<file path="src/rtl/acorn128_ad_encrypt_finalize_if.sv">
// ACORN-128 post-init datapath bus: start handshake, block inputs and results.
interface acorn128_ad_encrypt_finalize_if;
    logic         start_in;
    logic [292:0] state_in;
    logic [127:0] ad_in;
    logic [127:0] plaintext_in;
    logic [127:0] ciphertext_out;
    logic [127:0] tag_out;
    logic [292:0] state_out;
    logic         busy_out;
    logic         ready_out;

    modport master (
        output start_in, state_in, ad_in, plaintext_in,
        input  ciphertext_out, tag_out, state_out, busy_out, ready_out
    );

    modport slave (
        input  start_in, state_in, ad_in, plaintext_in,
        output ciphertext_out, tag_out, state_out, busy_out, ready_out
    );
endinterface

</file>
<file path="src/rtl/acorn128_ad_encrypt_finalize.sv">
// ACORN-128 v3 AD absorption, single-block encryption and tag generation,
// one state-update step per clock.
module acorn128_ad_encrypt_finalize (
    input  logic clk,
    input  logic rst,
    acorn128_ad_encrypt_finalize_if.slave bus
);
    typedef enum logic [2:0] {IDLE, AD, ENC, FIN, DONE} state_e;

    state_e       st_q, st_d;
    logic [9:0]   cnt_q, cnt_d;
    logic [292:0] s_q, s_d;
    logic [127:0] ad_q, ad_d;
    logic [127:0] pt_q, pt_d;
    logic [127:0] ct_q, ct_d;
    logic [127:0] tag_q, tag_d;

    logic         m, ca, cb, ks, f;
    logic [292:0] t;
    logic         run;

    function automatic logic maj(input logic x, input logic y, input logic z);
        return (x & y) ^ (x & z) ^ (y & z);
    endfunction

    function automatic logic ch(input logic x, input logic y, input logic z);
        return (x & y) ^ (~x & z);
    endfunction

    always_ff @(posedge clk) begin
        if (rst) begin
            st_q  <= IDLE;
            cnt_q <= '0;
            s_q   <= '0;
            ad_q  <= '0;
            pt_q  <= '0;
            ct_q  <= '0;
            tag_q <= '0;
        end else begin
            st_q  <= st_d;
            cnt_q <= cnt_d;
            s_q   <= s_d;
            ad_q  <= ad_d;
            pt_q  <= pt_d;
            ct_q  <= ct_d;
            tag_q <= tag_d;
        end
    end

    always_comb begin
        st_d = st_q;
        unique case (st_q)
            IDLE, DONE: if (bus.start_in) st_d = AD;
            AD:         if (cnt_q == 10'd383) st_d = ENC;
            ENC:        if (cnt_q == 10'd383) st_d = FIN;
            FIN:        if (cnt_q == 10'd767) st_d = DONE;
            default:    st_d = IDLE;
        endcase
    end

    // Message/control bits; AD and ENC share the same padding tail.
    always_comb begin
        m  = 1'b0;
        ca = 1'b1;
        cb = 1'b1;
        unique case (1'b1)
            (st_q == AD) || (st_q == ENC): begin
                if (cnt_q < 10'd128)
                    m = (st_q == AD) ? ad_q[cnt_q[6:0]] : pt_q[cnt_q[6:0]];
                else
                    m = (cnt_q == 10'd128);
                ca = (cnt_q < 10'd256);
                cb = (st_q == AD);
            end
            default: ;
        endcase
    end

    always_comb begin
        t = s_q;
        t[289] = t[289] ^ t[235] ^ t[230];
        t[230] = t[230] ^ t[196] ^ t[193];
        t[193] = t[193] ^ t[160] ^ t[154];
        t[154] = t[154] ^ t[111] ^ t[107];
        t[107] = t[107] ^ t[66]  ^ t[61];
        t[61]  = t[61]  ^ t[23]  ^ t[0];
        ks = t[12] ^ t[154] ^ maj(t[235], t[61], t[193])
           ^ ch(t[230], t[111], t[66]);
        f  = t[0] ^ ~t[107] ^ maj(t[244], t[23], t[160])
           ^ (ca & t[196]) ^ (cb & ks) ^ m;
    end

    assign run = (st_q == AD) || (st_q == ENC) || (st_q == FIN);

    always_comb begin
        cnt_d = cnt_q;
        s_d   = s_q;
        ad_d  = ad_q;
        pt_d  = pt_q;
        ct_d  = ct_q;
        tag_d = tag_q;
        if (run) begin
            s_d   = {f, t[292:1]};
            cnt_d = (st_d != st_q) ? 10'd0 : cnt_q + 10'd1;
            if (st_q == ENC && cnt_q < 10'd128)
                ct_d[cnt_q[6:0]] = pt_q[cnt_q[6:0]] ^ ks;
            // 640 is a multiple of 128, so the low bits index the tag
            if (st_q == FIN && cnt_q >= 10'd640)
                tag_d[cnt_q[6:0]] = ks;
        end else if (bus.start_in) begin
            cnt_d = '0;
            s_d   = bus.state_in;
            ad_d  = bus.ad_in;
            pt_d  = bus.plaintext_in;
        end
    end

    always_comb begin
        bus.busy_out       = run;
        bus.ready_out      = (st_q == DONE);
        bus.ciphertext_out = ct_q;
        bus.tag_out        = tag_q;
        bus.state_out      = s_q;
    end
endmodule

</file>
<file path="src/flat_wrapper.sv">
// flat-port wrapper written by rule: the top's interface ports become plain ports
module acorn128_ad_encrypt_finalize_flat 
  (clk, rst, bus_start_in, bus_state_in, bus_ad_in, bus_plaintext_in, bus_ciphertext_out, bus_tag_out, bus_state_out, bus_busy_out, bus_ready_out);
  acorn128_ad_encrypt_finalize_if bus_i ();
  input  logic clk;
  input  logic rst;
  input wire logic [$bits(bus_i.start_in)-1:0] bus_start_in;
  input wire logic [$bits(bus_i.state_in)-1:0] bus_state_in;
  input wire logic [$bits(bus_i.ad_in)-1:0] bus_ad_in;
  input wire logic [$bits(bus_i.plaintext_in)-1:0] bus_plaintext_in;
  output wire logic [$bits(bus_i.ciphertext_out)-1:0] bus_ciphertext_out;
  output wire logic [$bits(bus_i.tag_out)-1:0] bus_tag_out;
  output wire logic [$bits(bus_i.state_out)-1:0] bus_state_out;
  output wire logic [$bits(bus_i.busy_out)-1:0] bus_busy_out;
  output wire logic [$bits(bus_i.ready_out)-1:0] bus_ready_out;
  assign bus_i.start_in = bus_start_in;
  assign bus_i.state_in = bus_state_in;
  assign bus_i.ad_in = bus_ad_in;
  assign bus_i.plaintext_in = bus_plaintext_in;
  assign bus_ciphertext_out = bus_i.ciphertext_out;
  assign bus_tag_out = bus_i.tag_out;
  assign bus_state_out = bus_i.state_out;
  assign bus_busy_out = bus_i.busy_out;
  assign bus_ready_out = bus_i.ready_out;
  acorn128_ad_encrypt_finalize u_core (.clk(clk), .rst(rst), .bus(bus_i));
endmodule
</file>
<file path="config.mk">
export PLATFORM = ihp-sg13g2
export DESIGN_NAME = acorn128_ad_encrypt_finalize_flat
export DESIGN_NICKNAME = d
export VERILOG_FILES = /design/src/rtl/acorn128_ad_encrypt_finalize_if.sv /design/src/rtl/acorn128_ad_encrypt_finalize.sv /design/src/flat_wrapper.sv
export SDC_FILE = /design/constraint.sdc
export NUM_CORES = 2
export LEC_CHECK = 0
export BUFFER_PORTS_ARGS = -buffer_cell sg13g2_buf_2
export CORE_ASPECT_RATIO = 0.9
export CORE_MARGIN = 20
export CORE_UTILIZATION = 33
export DETAILED_ROUTE_END_ITERATION = 7
export PLACE_DENSITY = 0.58
export RECOVER_POWER = 100
export SLEW_MARGIN = 25
export SYNTH_ARGS = -nofsm -noshare
export SYNTH_HDL_FRONTEND = slang
export SYNTH_SLANG_ARGS = --single-unit
</file>
<file path="constraint.sdc">
create_clock -name clk -period 3 [get_ports clk]
set_clock_uncertainty 0.15 [all_clocks]
set_input_delay 0.15 -clock clk [delete_from_list [all_inputs] [get_ports clk]]
set_output_delay 0.15 -clock clk [all_outputs]
set_load 0.02 [all_outputs]
</file>
# After elaboration in Yosys (flattened, before gate mapping)
# Index checks and enable logic that the tools add are counted.
[classes] addsub=1 n_lt_le_gt_ge=5 n_eq_ne=8 mux=23 n_bitwise=39 n_reduce_logical=11
[op_table] operator="$mux W293" count=2
[op_table] operator="$bwmux W128" count=2
[op_table] operator="$mux W10" count=3
[op_table] operator="$xor A1 B1 Y1" count=26
[op_table] operator="$bmux W1 S7" count=2
[op_table] operator="$mux W3" count=4
[op_table] operator="$pmux W3 S4" count=1
[op_table] operator="$add A10 B1 Y10 const B" count=1
[op_table] operator="$and A1 B1 Y1" count=10
[op_table] operator="$eq A10 B10 Y1 const B" count=1
[op_table] operator="$eq A10 B8 Y1 const B" count=1
[op_table] operator="$eq A10 B9 Y1 const B" count=1
[op_table] operator="$ge A10 B10 Y1 const B" count=1
[op_table] operator="$lt A10 B8 Y1 const B" count=1
[op_table] operator="$lt A10 B9 Y1 const B" count=1
[op_table] operator="$lt A7 B8 Y1 const B" count=1
[op_table] operator="$mux W1" count=8
[op_table] operator="$demux W1 S7" count=1
[op_table] operator="$ge A7 B1 Y1 const B" count=1
[op_table] operator="$eq A3 B2 Y1 const B" count=2
[op_table] operator="$reduce_and A2 Y1" count=3
[op_table] operator="$eq A3 B1 Y1 const B" count=1
[op_table] operator="$eq A3 B3 Y1 const B" count=1
[op_table] operator="$logic_and A1 B1 Y1" count=3
[op_table] operator="6 further kinds" count=9
[word_totals] regBits=818 inputBits=552 out_inout_bits=551 wordCells=94

# Depth between registers and ports, before layout
[depth] word_depth=11 ltp_mapped=15 depth_no_buf=9

# Worst setup path before layout
# OpenSTA, ideal clock, no wires.
[synth_timing] kind="register -> register" start="register u_core.cnt_q[2]" end="register u_core.ct_q[91] (netlist: u_core.bus.ciphertext_out[91])" setup_ns=0.126 arrival_time_ns=1.687 required_ns=2.724 setup_slack_ns=1.037 stages_incl_launch_ff=14 n_path_buf=4 synth_period_minus_slack_ns=1.963 path_cell_list="dfrbpq_1 buf_8 buf_8 mux2_1 a221oi_1 a21o_1 a21o_1 nand4_1 nor4_2 xnor2_1 buf_8 buf_8 nand3_1 a21oi_2"
[synth_via] elab_chain_cells=5 elab_cells_between_ends=12 classes_between="order compare: 3; mux: 5; bitwise: 1; reduce/logical: 3"
[synth_lines] item="start, declared" line_no="acorn128_ad_encrypt_finalize.sv:11" source="logic [9:0] cnt_q, cnt_d;"
[synth_lines] item="start signal, assigned" line_no="acorn128_ad_encrypt_finalize.sv:41" source="cnt_q <= cnt_d;"
[synth_lines] item="$lt A7 B8 Y1 (not written as such) / $ge A7 B1 Y1 (equally long branches)" line_no="acorn128_ad_encrypt_finalize.sv:106" source="ct_d[cnt_q[6:0]] = pt_q[cnt_q[6:0]] ^ ks;"
[synth_lines] item="$logic_and A1 B1 Y1 (not written as such)" line_no="acorn128_ad_encrypt_finalize.sv:106"
[synth_lines] item="$mux W1 (not written as such)" line_no="acorn128_ad_encrypt_finalize.sv:106"
[synth_lines] item="$demux W1 S7" line_no="acorn128_ad_encrypt_finalize.sv:106"
[synth_lines] item="$bwmux W128" line_no="acorn128_ad_encrypt_finalize.sv:106"
[synth_lines] item="end signal, assigned" line_no="acorn128_ad_encrypt_finalize.sv:45" source="ct_q <= ct_d;"
[synth_lines] item="end, declared" line_no="acorn128_ad_encrypt_finalize.sv:15" source="logic [127:0] ct_q, ct_d;"
# Parallel ways exist; a longest one is shown, timed or not. The select of a mux whose other input is x is not followed.
# A chain may end at the register's enable or synchronous reset.

# Worst setup path in the final report
[layout_timing] start="register u_core.cnt_q[1]" end="register u_core.ct_q[94] (netlist: u_core.bus.ciphertext_out[94])"
# Same word-level chain as after synthesis.

==> out/qor.yml <==
syn_inst: 4485
drt_iter0_markers: 2829
fillers: 13400
netlist.area_leader.share: 0.535
cts.clk_slew.worst_paths_ns: 0.03
crit_fanout: 8
leakage_nw: 8040
num_rows: 118
critical_path.top_delay_family: "buffers and inverters"
die-width_um: 542
outcome: "complete, but fails checks"
cp_data_arrival_time_ns: 2.97
final_common_cell: "buf_1"
track_usage: 0.130
cts_tree: "done"
finalSetupViolations: 0
clock-sinks: 818
yosys_register_bits: 818
worst_slew_pin_slew_ns: 0.629
crit_path_start_kind: "register"
crit_type: "register to register"
hold_path_class: "register to register"
port_buffers: 1102
ant_nets: 0
gr-total-overflow: 0
start_util: 0.335
yosys_warnings: 1
p_total_mw: 29.5
synthTopCellsByArea: "dfrbpq_1, mux2_1, nor2_1"
layout_common_cells: "buf_1, dfrbpq_1, tiehi"
synth_area_um2: 74900
crit_top_cell: "buf_2"
drv_slew: 0
design_area_um2: 105000
cp-end-kind: "register"
vdd_drop_max_v: 0.00849
design.die.area_um2: 267000
yosysSeqAreaShare: 0.535
grt_start_max_net_pins: 17
avgViaCountPerCell: 5.81
wire_per_inst_um: 38.3
ys_types: 34
grt_first_pass_wirelength_mm: 383
synth.area.mux_share: 0.0899
syn_avg_cell_area_um2: 16.7
yosysTopAreaCell: "dfrbpq_1"
area_growth_pct: 40.3
die_h_um: 492
cts-buffers-inserted: 120
antenna_found_initial: 0
clk_latency_ns: 0.41
cp_num_buf_inv: 6
max_stage_delay_ns: 0.38
dpl.cell_count: 6544
nNetsFinal: 7772
powerDensity_nw_per_um2: 281
n_antenna_cell: 0
gp_congestion: 0.622
totalWireLength_mm: 277
violations: "fanout limit"
path_cells: "buf_4 > buf_2 > mux2_1 > a22oi_1 > a21o_1 > a21o_1 > nand4_1 > nor4_2 > xnor2_1 > buf_8 > buf_2 > buf_2 > buf_2 > nand3_1 > a21oi_2"
vias: 42000
required_ns: 3.10
grt_pass1_vias: 43200
grt_setup_unrepaired: "false"
timing.final.crit_share: 0.958
synth_comb_area_leader: "simple AND/OR/NAND/NOR gates"
layout.area.seq_um2: 40100
multiInputGateArea_um2: 30400
tns_ns: 0
hold_ws_ns: 0.141
clock.fmax_mhz: 348
drive_gt1_frac: 0.101
drv_fanout: 1
cp_slowest_cell: "nor4_2"
drv_cap: 0
drc_errors: 0
hpwl_mm: 222
root_buffer: "buf_16"
final_cell_count_no_fill: 7228
synth_compound_area_frac: 0.101
slew-limit-headroom: 0.749
tap_cells: 0
cts_buffer_depth: 3
first_pass_iters: 5
synth-xor-area-share: 0.00601
postCtsSetupBuffers: 0
min_period_ns: 2.87
coreArea_um2: 224000
pin_count: 1103
place_area_um2: 91200
h-tree-depth: 4
hold_viol_final: 0
yosys.area_share.simple: 0.209
what timing repair did:
action / in CTS / in global routing
hold buffers: 554 / 0
endpoints found under the hold margin: 557 / 0
setup endpoints to repair: 4 / 85
pin swaps: 1 / 3
resized for setup: 1 / 11
through the flow:
step           utilization  worst slack, ns
2_1_floorplan            -             1.04
3_3_place_gp         0.407           0.0334
3_5_place_dp         0.408          -0.0124
4_1_cts              0.474           0.0145
5_1_grt              0.469           0.0118
6_report             0.469            0.126
cells in the mapped netlist:
master	number
a22oi_1	46
xnor2_1	27
a21o_1	11
nor4_2	2
nand4_1	7
nand2b_1	21
a21oi_1	524
nand3_1	143
mux4_1	8
xor2_1	4
buf_1	331
o21ai_1	179
and2_1	19
nor2_1	775
nor2_2	1
and3_1	2
buf_4	17
a221oi_1	31
nor2b_1	20
nor4_1	3
a21oi_2	8
nand2_1	569
dfrbpq_1	818
buf_2	91
nand2_2	1
tiehi	1
nand3b_1	1
or2_1	5
buf_16	4
mux2_1	354
inv_1	13
buf_8	25
inv_2	3
nor3_1	421
power breakdown:
group          switching (mW)  internal [mW]  total, mW
combinational            2.22           1.56       3.78
clock                    3.48           6.28       9.77
sequential              0.378           15.5       15.9
total                    6.08           23.4       29.5
cell type report:
| type | instances | area share |
|---|---|---|
| clock buffers | 130 | 0.0561 |
| repair buffers | 2264 | 0.215 |
| flip-flops and latches | 818 | 0.382 |
| inverters | 16 | 0.000881 |
| multi-input cells | 3182 | 0.290 |
| tie cells | 818 | 0.0565 |
worst register-to-register path, delay by kind of cell, from the launching register on:
family | cells | stage delay (ns)
mux | 1 | 0.19
flops | 1 | 0.26
buf+inv | 6 | 0.84
xor+xnor | 1 | 0.21
simple gates | 3 | 0.67
compound gates | 4 | 0.43
flip-flops by register name, indices dropped and copies added, names as in the netlist:
register and count:
u_core.st_q 3, u_core.bus.ciphertext_out 128, u_core.pt_q 128, u_core.bus.tag_out 128, u_core.bus.state_out 293, u_core.cnt_q 10, u_core.ad_q 128
cells by family after synthesis:
family / after synthesis
buffers and inverters: 484
other: 1
AO/OA/AOI/OAI: 799
XOR/XNOR: 31
AND/OR/NAND/NOR: 1990
flip-flops: 818
multiplexers: 362
per-layer routing:
metal   track usage  wire length [um]  vias up
Metal4      0.00531             11100       21
Metal3        0.228            135000     1360
Metal5     0.000629               494        -
Metal2        0.292            130000    20100
Metal1            -                 -    20500
path summary, 6_finish.rpt:
kind / from / endpoint / slack (ns) / depth (start not counted)
hold reg to reg: u_core.bus.tag_out[45]$_SDFFE_PP0P_ / u_core.bus.tag_out[45]$_SDFFE_PP0P_ / 0.14 / 2
setup reg to reg: u_core.cnt_q[1]$_SDFFE_PP0P_ / u_core.bus.ciphertext_out[94]$_SDFFE_PP0P_ / 0.13 / 15
setup / recovery: u_core.cnt_q[1]$_SDFFE_PP0P_ / u_core.bus.ciphertext_out[94]$_SDFFE_PP0P_ / 0.13 / 15
hold / removal: u_core.bus.tag_out[45]$_SDFFE_PP0P_ / u_core.bus.tag_out[45]$_SDFFE_PP0P_ / 0.14 / 2
No activity file was read; power rests on OpenSTA's default activity.
